--- config.mk ---
export PLATFORM = asap7
export DESIGN_NAME = dlx_ctrl_fsm
export DESIGN_NICKNAME = d
export VERILOG_FILES = /design/src/rtl/dlx_pkg.sv /design/src/rtl/dlx_alu_decode.sv /design/src/rtl/dlx_ctrl_fsm.sv
export SDC_FILE = /design/constraint.sdc
export NUM_CORES = 1
export LEC_CHECK = 0
export BUFFER_PORTS_ARGS = -buffer_cell BUFx3_ASAP7_75t_R
export CAP_MARGIN = 20
export CORE_AREA = 1 1 6 6.2
export CORNER = BC
export DETAILED_ROUTE_END_ITERATION = 8
export DIE_AREA = 0 0 7 7.2
export MAX_ROUTING_LAYER = M5
export PLACE_DENSITY = 0.75
export SLEW_MARGIN = 5
export SYNTH_ARGS = -nofsm -noshare
export SYNTH_HDL_FRONTEND = slang
export SYNTH_SLANG_ARGS = --single-unit
--- constraint.sdc ---
# times in ps, capacitances in fF
create_clock -name clk -period 150 [get_ports clk]
set_input_delay 15 -clock clk [delete_from_list [all_inputs] [get_ports clk]]
set_output_delay 15 -clock clk [all_outputs]
set_load 2 [all_outputs]
--- src/rtl/dlx_pkg.sv ---
// Shared DLX encodings: ALU operations, second-operand selects, opcodes/func codes
// and the control FSM state enum. DLX_ALU imports the same ALUop/s2op constants.
package dlx_pkg;

  typedef enum logic [4:0] {
    ALU_ADD = 5'b00000,
    ALU_SUB = 5'b00001,
    ALU_AND = 5'b00010,
    ALU_OR  = 5'b00011,
    ALU_XOR = 5'b00100,
    ALU_SLL = 5'b00101,
    ALU_SRL = 5'b00110,
    ALU_CMP = 5'b10000
  } aluop_t;

  typedef enum logic [2:0] {
    S2_RT   = 3'b000,
    S2_ZERO = 3'b001,
    S2_SIMM = 3'b011,
    S2_ZIMM = 3'b100
  } s2op_t;

  localparam logic [5:0] OP_RTYPE = 6'h00;
  localparam logic [5:0] OP_J     = 6'h02;
  localparam logic [5:0] OP_BEQZ  = 6'h04;
  localparam logic [5:0] OP_BNEZ  = 6'h05;
  localparam logic [5:0] OP_ADDI  = 6'h08;
  localparam logic [5:0] OP_SUBI  = 6'h0A;
  localparam logic [5:0] OP_TRAP  = 6'h11;
  localparam logic [5:0] OP_LW    = 6'h23;
  localparam logic [5:0] OP_SW    = 6'h2B;

  localparam logic [5:0] FN_SLL = 6'h04;
  localparam logic [5:0] FN_SRL = 6'h06;
  localparam logic [5:0] FN_ADD = 6'h20;
  localparam logic [5:0] FN_SUB = 6'h22;
  localparam logic [5:0] FN_AND = 6'h24;
  localparam logic [5:0] FN_OR  = 6'h25;
  localparam logic [5:0] FN_XOR = 6'h26;

  typedef enum logic [2:0] {
    ST_FETCH     = 3'd0,
    ST_DECODE    = 3'd1,
    ST_EXECUTE   = 3'd2,
    ST_MEMORY    = 3'd3,
    ST_WRITEBACK = 3'd4,
    ST_HALT      = 3'd5
  } state_t;

endpackage

--- src/rtl/dlx_alu_decode.sv ---
// Combinational opcode/func decode to ALU controls plus a legality flag.
// TRAP is reported as not legal so the FSM can treat it like an illegal encoding.
module dlx_alu_decode
  import dlx_pkg::*;
(
  input  logic [5:0] opcode,
  input  logic [5:0] func,
  output aluop_t     aluop,
  output s2op_t      s2op,
  output logic       legal
);

  always_comb begin
    aluop = ALU_ADD;
    s2op  = S2_RT;
    legal = 1'b1;
    case (opcode)
      OP_RTYPE: begin
        case (func)
          FN_ADD:  aluop = ALU_ADD;
          FN_SUB:  aluop = ALU_SUB;
          FN_AND:  aluop = ALU_AND;
          FN_OR:   aluop = ALU_OR;
          FN_XOR:  aluop = ALU_XOR;
          FN_SLL:  aluop = ALU_SLL;
          FN_SRL:  aluop = ALU_SRL;
          default: legal = 1'b0;
        endcase
      end
      OP_ADDI, OP_LW, OP_SW: s2op = S2_SIMM;
      OP_SUBI: begin
        aluop = ALU_SUB;
        s2op  = S2_SIMM;
      end
      OP_BEQZ, OP_BNEZ: begin
        aluop = ALU_CMP;
        s2op  = S2_ZERO;
      end
      OP_J: legal = 1'b1;
      default: legal = 1'b0;
    endcase
  end

endmodule

--- src/rtl/dlx_ctrl_fsm.sv ---
// Multi-cycle DLX control FSM: fetch/decode/execute/memory/writeback sequencing.
// Define DLX_CTRL_TRAP_EN to make TRAP and illegal encodings halt the machine.
module dlx_ctrl_fsm
  import dlx_pkg::*;
#(
  parameter int ALUOP_W = 5,
  parameter int S2OP_W  = 3
) (
  input  logic               clk,
  input  logic               reset_n,
  input  logic [31:0]        instr,
  input  logic               Zflag,
  input  logic               mem_ack,
  output logic [ALUOP_W-1:0] ALUop,
  output logic [S2OP_W-1:0]  s2op,
  output logic               mem_req,
  output logic               mem_we,
  output logic               addr_sel,
  output logic               ir_load,
  output logic               pc_load,
  output logic               pc_sel,
  output logic               reg_we,
  output logic               wb_sel,
  output logic               rd_sel,
  output logic [2:0]         state,
  output logic               halted
);

  state_t     state_q;
  state_t     state_d;
  aluop_t     dec_aluop;
  s2op_t      dec_s2op;
  logic       dec_legal;
  logic [5:0] opcode;
  logic       branch_taken;
  logic       unused_instr_bits;

  assign opcode            = instr[31:26];
  assign unused_instr_bits = ^instr[25:6];
  assign branch_taken      = ((opcode == OP_BEQZ) && Zflag) ||
                             ((opcode == OP_BNEZ) && !Zflag);

  dlx_alu_decode u_decode (
    .opcode (opcode),
    .func   (instr[5:0]),
    .aluop  (dec_aluop),
    .s2op   (dec_s2op),
    .legal  (dec_legal)
  );

  always_ff @(posedge clk) begin
    if (!reset_n) state_q <= ST_FETCH;
    else          state_q <= state_d;
  end

  always_comb begin
    state_d = state_q;
    case (state_q)
      ST_FETCH:  if (mem_ack) state_d = ST_DECODE;
      ST_DECODE: begin
        if (dec_legal) state_d = ST_EXECUTE;
`ifdef DLX_CTRL_TRAP_EN
        else           state_d = ST_HALT;
`else
        else           state_d = ST_FETCH;
`endif
      end
      ST_EXECUTE: begin
        if ((opcode == OP_LW) || (opcode == OP_SW))
          state_d = ST_MEMORY;
        else if ((opcode == OP_BEQZ) || (opcode == OP_BNEZ) || (opcode == OP_J))
          state_d = ST_FETCH;
        else
          state_d = ST_WRITEBACK;
      end
      ST_MEMORY: begin
        if (mem_ack) state_d = (opcode == OP_SW) ? ST_FETCH : ST_WRITEBACK;
      end
      ST_WRITEBACK: state_d = ST_FETCH;
`ifdef DLX_CTRL_TRAP_EN
      ST_HALT: state_d = ST_HALT;
`endif
      default: state_d = ST_FETCH;
    endcase
  end

  // ALU controls follow the IR decode from EXECUTE through WRITEBACK; reset forces all low.
  always_comb begin
    ALUop    = '0;
    s2op     = '0;
    mem_req  = 1'b0;
    mem_we   = 1'b0;
    addr_sel = 1'b0;
    ir_load  = 1'b0;
    pc_load  = 1'b0;
    pc_sel   = 1'b0;
    reg_we   = 1'b0;
    wb_sel   = 1'b0;
    rd_sel   = 1'b0;
    if (reset_n) begin
      case (state_q)
        ST_FETCH: begin
          mem_req = 1'b1;
          ir_load = mem_ack;
          pc_load = mem_ack;
        end
        ST_EXECUTE: begin
          ALUop = ALUOP_W'(dec_aluop);
          s2op  = S2OP_W'(dec_s2op);
          if ((opcode == OP_J) || branch_taken) begin
            pc_load = 1'b1;
            pc_sel  = 1'b1;
          end
        end
        ST_MEMORY: begin
          ALUop    = ALUOP_W'(dec_aluop);
          s2op     = S2OP_W'(dec_s2op);
          mem_req  = 1'b1;
          addr_sel = 1'b1;
          mem_we   = (opcode == OP_SW);
        end
        ST_WRITEBACK: begin
          ALUop  = ALUOP_W'(dec_aluop);
          s2op   = S2OP_W'(dec_s2op);
          reg_we = 1'b1;
          wb_sel = (opcode == OP_LW);
          rd_sel = (opcode != OP_RTYPE);
        end
        default: ;
      endcase
    end
  end

  assign state = reset_n ? state_q : ST_FETCH;

`ifdef DLX_CTRL_TRAP_EN
  logic halted_q;

  always_ff @(posedge clk) begin
    if (!reset_n)                halted_q <= 1'b0;
    else if (state_d == ST_HALT) halted_q <= 1'b1;
  end

  assign halted = reset_n & halted_q;
`else
  assign halted = 1'b0;
`endif

endmodule

==> Word level (Yosys, flattened, before mapping) <==
Index checks and enable logic that the tools add are counted.
{ "op_classes": {"eq_ne": 20, "n_mux": 36, "n_reduce_logical": 18} }
{ "op_table": {"columns": ["cell", "count"], "rows": [
  ["$eq A6 B6 Y1 const B", 7],
  ["$eq A6 B3 Y1 const B", 4],
  ["$mux W3", 8],
  ["$mux W1", 19],
  ["$pmux W3 S6", 1],
  ["$pmux W5 S3", 1],
  ["$reduce_or A7 Y1", 2],
  ["$eq A6 B4 Y1 const B", 2],
  ["$pmux W3 S4", 1],
  ["$mux W5", 2],
  ["$eq A3 B2 Y1 const B", 2],
  ["$eq A6 B2 Y1 const B", 1],
  ["$logic_not A6 Y1", 1],
  ["$reduce_bool A6 Y1", 1],
  ["$logic_or A1 B1 Y1", 5],
  ["$ne A2 B2 Y1 const B", 2],
  ["$pmux W1 S2", 2],
  ["$pmux W2 S2", 1],
  ["$reduce_or A2 Y1", 2],
  ["$reduce_or A4 Y1", 1],
  ["$eq A3 B1 Y1 const B", 1],
  ["$eq A3 B3 Y1 const B", 1],
  ["$logic_not A3 Y1", 1],
  ["$reduce_or A3 Y1", 1],
  ["other kinds (4)", 5]
]} }
{ "word_totals": {"ff_bits": 3, "in_bits": 36, "out_inout_bits": 21, "elab_cells": 75} }

==> Longest topological paths before layout <==
Gate-level depths: netlist of the first run.
{ "depth": {"word_depth": 7, "depth_mapped": 6, "mapped_depth_nobuf": 5} }

==> Cells and area by module <==
From an unflattened synthesis of the first run, not the netlist that was laid out.
{ "unflattened": {"hier_cells": 102, "hier_area_um2": 10.600} }
{ "by_module_without_submodules": {"columns": ["mod", "n_inst", "cells_per_inst", "area_each_um2", "seq_area_each_um2"], "rows": [
  ["dlx_ctrl_fsm", 1, 62, 6.692, 0.875],
  ["dlx_alu_decode", 1, 40, 3.907, 0.000]
]} }

==> Least setup slack after synthesis of the first run <==
OpenSTA, ideal clock, no wires.
{ "synth_timing": {"path_type": "register to output", "start": "reg state_q[2]", "end": "out s2op[0]", "t_arrival_ps": 139.5, "t_required_ps": 135.0, "slack_ps": -4.5, "path_stages_with_launch": 6, "path_buffers": 0, "path_cell_list": "DFFHQNx1 INVx1 AND3x1 OA21x2 AND3x4 OR2x6"} }
{ "synth_between": {"elab_chain_len": 4, "word_cells_on_any_way": 6, "cone_classes": "eq/ne: 3; mux: 2; reduce/logical: 1"} }
{ "synth_rtl": {"columns": ["item", "line", "rtl"], "rows": [
  ["from (decl)", "dlx_ctrl_fsm.sv:29", "state_t state_q;"],
  ["from (signal assigned)", "dlx_ctrl_fsm.sv:53", "else state_q <= state_d;"],
  ["$eq A3 B2 Y1 / $eq A3 B3 Y1 (equally long branches)", "dlx_ctrl_fsm.sv:101", "case (state_q)"],
  ["$reduce_or A3 Y1 (no source line) *", null, null],
  ["$mux W3 *", "dlx_ctrl_fsm.sv:101", null],
  ["$mux W3 *", "dlx_ctrl_fsm.sv:100", "if (reset_n) begin"],
  ["to (decl)", "dlx_ctrl_fsm.sv:15", "output logic [S2OP_W-1:0] s2op,"]
]} }
Mark *: on every way between the ends. The rest lies on a longest branch, timed or not.

==> Final worst setup path of the first run <==
Same ends and word-level chain as after synthesis.

==> results of run 1 <==
cells in the mapped netlist (all sizes together), types with 3 or more instances:
library cell  count
INV              13
AO21              3
DFFHQN            3
NOR2              4
AND2              8
OA21              8
OR4               3
BUF               6
AND3             15
OR3               4
AND4              4
layout make-up:
class                           instances  share of cell area (%)
Clock buffer                            4                   2.035
Inverter                               13                   4.476
Multi-Input combinational cell         61                   46.19
Sequential cell                         3                   6.307
Tap cell                               36                   7.325
Tie cell                                3                  0.9156
Timing Repair Buffer                   48                   32.76
path summary, 6_finish.rpt:
path	end	slack (ps)	cells past startpoint
setup / recovery	s2op[0]	-36	6
setup reg to reg	state_q[1]	4	7
hold reg to reg	state_q[0]	63	2
hold / removal	state_q[0]	14	2
worst max-delay path: stages, from the launching register on:
cell      delay, ps
DFFHQNx2         48
INVx2             9
AND3x1           18
OA21x2           21
AND3x4           22
OR2x6            15
BUFx6f           11
where the power goes:
part / switching, mW / internal (mW) / total [mW]
Clock: 0.0165 / 0.0347 / 0.0513
Sequential: 0.000669 / 0.0315 / 0.0321
Combinational: 0.0284 / 0.0350 / 0.0634
Total: 0.0456 / 0.101 / 0.147
cell families (layout without fill, tap and decap cells):
group                  Yosys count  after routing  synth area share (%)
flip-flops                       3              3                 10.19
buffers and inverters           19             65                 14.09
XOR/XNOR                         3              3                 5.603
other                            1              3                0.5093
AO/OA/AOI/OAI                   14             14                 17.49
AND/OR/NAND/NOR                 44             44                 52.12
per-layer routing:
metal | track usage, % | vias up | routed length (um)
M7 | - | - | 0
M2 | 11.00 | 433 | 83
M4 | 2.541 | 15 | 21
M3 | 11.62 | 54 | 109
M5 | 1.723 | 0 | 9
M6 | - | 0 | 0
M1 | - | 380 | -
through the flow:
| step | setup slack (ps) | setup TNS [ps] | total power [mW] | util, % | cells |
|---|---|---|---|---|---|
| after floorplan | -0.1043 | -0.1043 | 0.06812 | - | 86 |
| after global placement | -11.72 | -22.62 | 0.08930 | 52.42 | 156 |
| after detailed placement | -11.46 | -21.26 | 0.08983 | 52.42 | 156 |
| after CTS | -35.54 | -323.1 | 0.1444 | 57.31 | 165 |
| after global routing | -38.95 | -396.0 | 0.1517 | 59.36 | 168 |
| final | -36.17 | -340.2 | 0.1468 | 59.36 | 168 |
repair_timing:
action / CTS / global route
hold buffers: 0 / 0
pin swaps: 5 / 2
setup endpoints to repair: 15 / 16
resized for setup: 12 / 7
setup buffers: 5 / 3
==> reports/qor.yml, run 1 <==
detailed_routing:
  wl_per_cell_um: 1.333
  vias: 882
  dr.first_iter.drc_count: 22
  drc: 0
  via_per_inst: 5.250
  postRouteAntennaNets: 0
  finalWirelength_um: 224
  first_pass_iters: 2
power_and_ir_drop:
  power.density_nw_per_um2: 10240
  p_leak_nw: 11.80
  peakVddDrop_mv: 4.168
clock_network:
  clk_latency_ps: 26
  tritoncts: "built"
  cts_sinks: 3
  htreeDepth: 1
  cts_buffers: 3
  cts_max_path_buffers: 2
  clk_pin_slew_ps: 7
  clock-root-buffer: "BUFx2"
floorplanning:
  initial_utilization_pct: 35.57
  core-area_um2: 24.14
  die_area_um2: 50.40
  io_pins: 57
  die_h_um: 7.200
  num_rows: 18
  die_w_um: 7
layout:
  largestRegisters: "state_q (3)"
  final.fill_count: 164
  multi_input_area_um2: 6.619
  final_cell_mix: "BUFx3 (39), AND3x1 (12), INVx1 (10), OA21x2 (8), BUFx6f (8)"
  final_nets: 169
  top_register: "state_q"
  antenna_cells: 0
  final_common_cell: "BUFx3"
  syn2layout_area_growth_pct: 66.89
  largest_reg_flops: 3
  drive_gt1_share_pct: 65.91
  regArea_um2: 0.9040
  fin_area_um2: 14.33
worst_setup_path:
  start_kind: "register"
  cp_data_arrival_time_ps: 171
  path_class: "reg2out"
  crit_fanout: 5
  crit_path_start: "state_q[2]"
  r2r_start: "state_q[0]"
  critPathRequiredTime_ps: 135
  endpoint_kind: "primary output"
timing:
  hold_slack_ps: 14.30
  fin_skew_ps: 0.9082
  fmax_mhz: 5371
  period_share_pct: 124.1
  slew_viol_final: 0
  rsz0062_at_grt: "yes"
  worst_slew_pin_slew_ps: 25.78
  finalSetupViolations: 15
  layout_min_cycle_time_ps: 186.2
  maxSlewHeadroom_pct: 91.95
  worst_slack_ps: -36.17
  finalHoldViolCount: 0
placement:
  place.detailed.hpwl_um: 182.3
  placed_area_um2: 12.66
  numPortBuffers: 33
  gp_congestion: 0.5366
global_route:
  globalRoute.totalOverflow: 0
  grt_pass1_wl_um: 369
  grt_max_degree: 11
  grt_usage_pct: 7.211
  grt_pass1_vias: 927
logic_synthesis:
  async_reset_ff_share_pct: 0
  ys_seq_area_share_pct: 10.19
  synth_top_area_cell: "AND3x1"
  synth_top_area_share_pct: 12.22
  syn_area_per_cell_um2: 0.1022
  syn_area_um2: 8.588
  yosysWarnings: 1
  syn_inst: 84
  synth.distinct_cells: 29
  synth-seq-cells: 3
  synth_area_leaders: "AND3x1 (12%), DFFHQNx1 (10%), OA21x2 (9.5%), INVx1 (6.1%), AND2x2 (5.1%)"
  synth-main-ff-cell: "DFFHQNx1"
worst_hold_path:
  min_path_type: "in2reg"
  min_from: "mem_ack"
run_status:
  violations: "setup timing"
  status: "complete, but fails checks"
run:
  max-cap-violations: 0
(Power assumes the default switching activity.)
==> run 2, diff against run 1 <==
Settings changed: RECOVER_POWER set to 100.
==> run 2 against run 1 <==
Critical endpoint unchanged. Critical path type unchanged. Clock skew unchanged. Critical path depth unchanged. Register-to-register slack about the same. Power about the same. Combinational power about the same. The flow still finishes with violations (setup timing).
==> reports/qor.yml, run 2 (synthesis gave the netlist of run 1 again) <==
run_status:
  status: "complete, but fails checks"
  violations: "setup timing"
layout:
  final_nets: 169
  layoutNonFillerInstCount: 168
  largest_reg_flops: 3
  final.fill_count: 165
  antenna_cells: 0
  largestRegisters: "state_q (3)"
  syn2layout_area_growth_pct: 66.72
  final_common_cell: "BUFx3"
  regArea_um2: 0.9040
  final_cell_mix: "BUFx3 (38), AND3x1 (12), INVx1 (10), OA21x2 (8), BUFx6f (8)"
  drive_gt1_share_pct: 65.91
  fin_area_um2: 14.32
  multi_input_area_um2: 6.619
  top_register: "state_q"
timing:
  layout_min_cycle_time_ps: 186.2
  maxSlewHeadroom_pct: 91.95
  worst_slew_pin_slew_ps: 25.78
  finalSetupViolations: 15
  rsz0062_at_grt: "yes"
  slew_viol_final: 0
  fmax_mhz: 5371
  fin_tns_setup_ps: -346.3
  fin_skew_ps: 0.9082
  worst_slack_ps: -36.17
  finalHoldViolCount: 0
  period_share_pct: 124.1
power_and_ir_drop:
  p_int_mw: 0.1011
  switching_share_pct: 31.07
  power.density_nw_per_um2: 10250
  total_power_mw: 0.1467
  peakVddDrop_mv: 4.167
  switchingPower_mw: 0.04559
  clock_power_share_pct: 34.9
  seqPwrFrac_pct: 21.9
  p_leak_nw: 11.75
  comb_power_share_pct: 43.2
global_route:
  grt_max_degree: 11
  grt_usage_pct: 7.211
  globalRoute.totalOverflow: 0
  grt_pass1_vias: 927
  grt_pass1_wl_um: 369
clock_network:
  cts_max_path_buffers: 2
  cts_sinks: 3
  clk_pin_slew_ps: 7
  cts_buffers: 3
  clk_latency_ps: 26
  htreeDepth: 1
  clock-root-buffer: "BUFx2"
  tritoncts: "built"
floorplanning:
  core-area_um2: 24.14
  die_area_um2: 50.40
  die_h_um: 7.200
  initial_utilization_pct: 35.57
  num_rows: 18
  die_w_um: 7
  io_pins: 57
placement:
  placed_area_um2: 12.66
  gp_congestion: 0.5366
  placed_cells: 156
  numPortBuffers: 33
  place.detailed.hpwl_um: 182.3
worst_setup_path:
  path_class: "reg2out"
  crit_fanout: 5
  slowest_delay_ps: 48
  r2r_start: "state_q[0]"
  crit_path_start: "state_q[2]"
  cp_data_arrival_time_ps: 171
  critPathRequiredTime_ps: 135
  endpoint_kind: "primary output"
  crit_chain: "INVx2, AND3x1, OA21x2, AND3x4, OR2x6, BUFx6f"
  start_kind: "register"
  crit_path_top_delay_cell: "DFFHQNx2"
detailed_routing:
  finalWirelength_um: 224
  via_per_inst: 5.250
  wl_per_cell_um: 1.333
  dr.first_iter.drc_count: 22
  first_pass_iters: 2
  vias: 882
  postRouteAntennaNets: 0
  drc: 0
worst_hold_path:
  min_from: "mem_ack"
  min_path_type: "in2reg"
run:
  max-cap-violations: 0
-- run 2: cell types whose count changed in the layout (fill, tap and decap cells not counted) --
| cell | before | now |
|---|---|---|
| BUFx2 | 4 | 5 |
| BUFx3 | 39 | 38 |
-- run 2: worst max-delay path: cells and delay by family, from the launching register on --
kind                   cells  cell delay [ps]
flip-flops                 1               48
AND/OR/NAND/NOR            3               55
AO/OA/AOI/OAI              1               21
buffers and inverters      2               20
-- run 2: timing repair --
| item | in CTS | in global routing |
|---|---|---|
| setup buffers | 5 | 3 |
| endpoints found under the setup margin | 15 | 16 |
| gates resized for setup | 12 | 7 |
| pin swaps | 5 | 2 |
| hold buffers | 0 | 0 |
-- run 2: stage by stage --
stage	hold WS, ps	worst slack, ps	util [%]
floorplan	25.71	-0.1043	-
global placement	39.98	-11.72	52.42
detailed placement	40.53	-11.46	52.42
CTS	13.19	-35.54	57.31
global route	13.79	-38.95	59.30
finish	14.30	-36.17	59.30
-- run 2: power by group through the flow --
| stage | combinational (mW) | clock, mW | sequential [mW] |
|---|---|---|---|
| 6_report | 0.0633 | 0.0513 | 0.0321 |
| 5_1_grt | 0.0661 | 0.0534 | 0.0322 |
| 4_1_cts | 0.0607 | 0.0515 | 0.0321 |
| 3_5_place_dp | 0.0572 | 0 | 0.0327 |
| 3_3_place_gp | 0.0566 | 0 | 0.0327 |
| 2_1_floorplan | 0.0355 | 0 | 0.0326 |
-- run 2: area by class of cell --
class,count,area share (%)
Multi-Input combinational cell,61,46.23
Sequential cell,3,6.314
Tap cell,36,7.332
Timing Repair Buffer,48,32.69
Inverter,13,4.481
Clock buffer,4,2.037
Tie cell,3,0.9165
-- run 2: routing by layer --
layer  routed length, um  track usage (%)
M7                     0                -
M6                     0                -
M5                     9            1.723
M4                    21            2.541
M3                   109            11.62
M2                    83            11.00
-- run 2: final timing paths --
kind | end | depth (start not counted) | slack (ps)
min | state_q[0] | 2 | 14
min reg2reg | state_q[0] | 2 | 63
max reg2reg | state_q[1] | 7 | 4
max | s2op[0] | 6 | -36
==> run 3, diff against run 2 <==
Settings changed: CELL_PAD_IN_SITES_DETAIL_PLACEMENT set to 1, CELL_PAD_IN_SITES_GLOBAL_PLACEMENT set to 1, CORE_AREA 1 1 6 6.2 to 1 1 8.9 6, DIE_AREA 0 0 7 7.2 to 0 0 9.9 7, PLACE_DENSITY 0.75 to not set, PLACE_DENSITY_LB_ADDON set to 0.1.
==> run 3 against run 2 <==
The run still ends with setup timing unresolved. Largest power group unchanged. Clock skew up 0.55 ps. Worst hold slack got worse by 2.3 ps. Core utilization down 21 points. Global-route usage is 1.1 points lower. Final area increased by 0.71%. Worst setup slack worse by 1.2 ps. Power shrank 0.12%. Critical path depth is the same. Critical endpoint unchanged.
==> reports/qor.yml, run 3 (synthesis gave the netlist of run 1 again) <==
timing:
  finalHoldViolCount: 0
  worst_slack_ps: -37.41
  fmax_mhz: 5336
  worst_slew_pin_slew_ps: 28.61
  slew_viol_final: 0
  fin_skew_ps: 1.454
  rsz0062_at_grt: "yes"
  finalSetupViolations: 17
  period_share_pct: 124.9
  layout_min_cycle_time_ps: 187.4
  maxSlewHeadroom_pct: 91.06
power_and_ir_drop:
  peakVddDrop_mv: 1.843
  power.density_nw_per_um2: 10160
  p_leak_nw: 11.90
layout:
  fin_area_um2: 14.42
  largest_reg_flops: 3
  final.fill_count: 272
  postLayoutCoreUtil_pct: 37.89
  top_register: "state_q"
  final_nets: 171
  drive_gt1_share_pct: 65.67
  largestRegisters: "state_q (3)"
  syn2layout_area_growth_pct: 67.90
  antenna_cells: 0
  final_cell_mix: "BUFx3 (42), AND3x1 (12), INVx1 (10), OA21x2 (8), BUFx6f (8)"
  final_common_cell: "BUFx3"
floorplanning:
  die_area_um2: 69.30
  initial_utilization_pct: 22.57
  die_h_um: 7
  io_pins: 57
  core-area_um2: 38.05
  die_w_um: 9.900
  num_rows: 18
worst_hold_path:
  holdPathStages: 2
  min_from: "mem_ack"
  min_path_type: "in2reg"
  whs_endpoint: "state_q[0]"
placement:
  gp_congestion: 0.5264
  placed_area_um2: 13.15
  numPortBuffers: 33
  place.detailed.hpwl_um: 221.2
worst_setup_path:
  start_kind: "register"
  reg2regPathDepth: 5
  path_class: "reg2out"
  cp_data_arrival_time_ps: 172
  crit_fanout: 5
  r2r_end: "state_q[2]"
  critPathRequiredTime_ps: 135
  crit_path_start: "state_q[2]"
  r2r_slack_ps: 9
  r2r_start: "state_q[0]"
  endpoint_kind: "primary output"
clock_network:
  clk_pin_slew_ps: 8
  clock-root-buffer: "BUFx2"
  cts_max_path_buffers: 2
  clk_latency_ps: 26
  tritoncts: "built"
  cts_sinks: 3
  hold_buffers: 0
  htreeDepth: 1
  cts_buffers: 3
detailed_routing:
  via_per_inst: 5.347
  wl_per_cell_um: 1.500
  dr.first_iter.drc_count: 1
  first_pass_iters: 2
  vias: 909
  postRouteAntennaNets: 0
  finalWirelength_um: 255
  drc: 0
run_status:
  violations: "setup timing"
  status: "complete, but fails checks"
global_route:
  grt_pass1_vias: 960
  grt_usage_pct: 6.081
  grt_max_degree: 11
  globalRoute.totalOverflow: 0
  grt_pass1_wl_um: 416
run:
  max-cap-violations: 0
run 3: power by group:
part	leakage, nW	total, mW	internal, mW	switching (mW)
combinational	11.1	0.0626	0.0346	0.0280
sequential	0.581	0.0322	0.0314	0.000828
clock	0.174	0.0517	0.0348	0.0169
total	11.9	0.147	0.101	0.0458
run 3: timing repair:
item | CTS | global route
setup buffers | 5 | 4
resized for setup | 14 | 4
pin swaps | 8 | 4
setup endpoints to repair | 17 | 18
run 3: worst max-delay path, cell delays in order, from the launching register on:
cell	delay (ps)
DFFHQNx2	48
INVx2	9
AND3x1	18
OA21x2	22
AND3x4	22
OR2x6	15
BUFx6f	11
run 3: cell type report:
| cell class | count | area [um^2] | share of cell area, % |
|---|---|---|---|
| repair buffers | 50 | 4.841 | 33.57 |
| multi-input cells | 61 | 6.561 | 45.50 |
| tie cells | 3 | 0.1312 | 0.9100 |
| well taps | 36 | 1.050 | 7.280 |
| flip-flops and latches | 3 | 0.9040 | 6.269 |
| inverters | 13 | 0.6415 | 4.449 |
| clock buffers | 4 | 0.2916 | 2.022 |
run 3: worst max path at each step:
stage | end | slack (ps)
floorplan | s2op[0] | -0.1
global placement | s2op[0] | -11
detailed placement | s2op[0] | -11
CTS | s2op[0] | -38
global route | s2op[0] | -43
finish | s2op[0] | -37
run 3: through the flow:
| step | hold slack [ps] | setup slack (ps) | std cells | TNS, ps | total power, mW |
|---|---|---|---|---|---|
| floorplan | 25.71 | -0.1043 | 86 | -0.1043 | 0.06812 |
| global placement | 39.35 | -11.19 | 161 | -33.14 | 0.09354 |
| detailed placement | 39.67 | -11.21 | 161 | -31.57 | 0.09390 |
| CTS | 11.72 | -37.77 | 170 | -372.9 | 0.1476 |
| global route | 11.86 | -42.78 | 170 | -454.6 | 0.1519 |
| finish | 11.98 | -37.41 | 170 | -372.8 | 0.1466 |
run 3: layer usage:
metal / wire (um) / GRT usage (%) / share of wire [%]
M2: 127 / 11.30 / 50
M5: 15 / 2.622 / 5.9
M7: 0 / - / 0
M4: 14 / 1.634 / 5.5
M3: 97 / 7.536 / 38
M6: 0 / - / 0
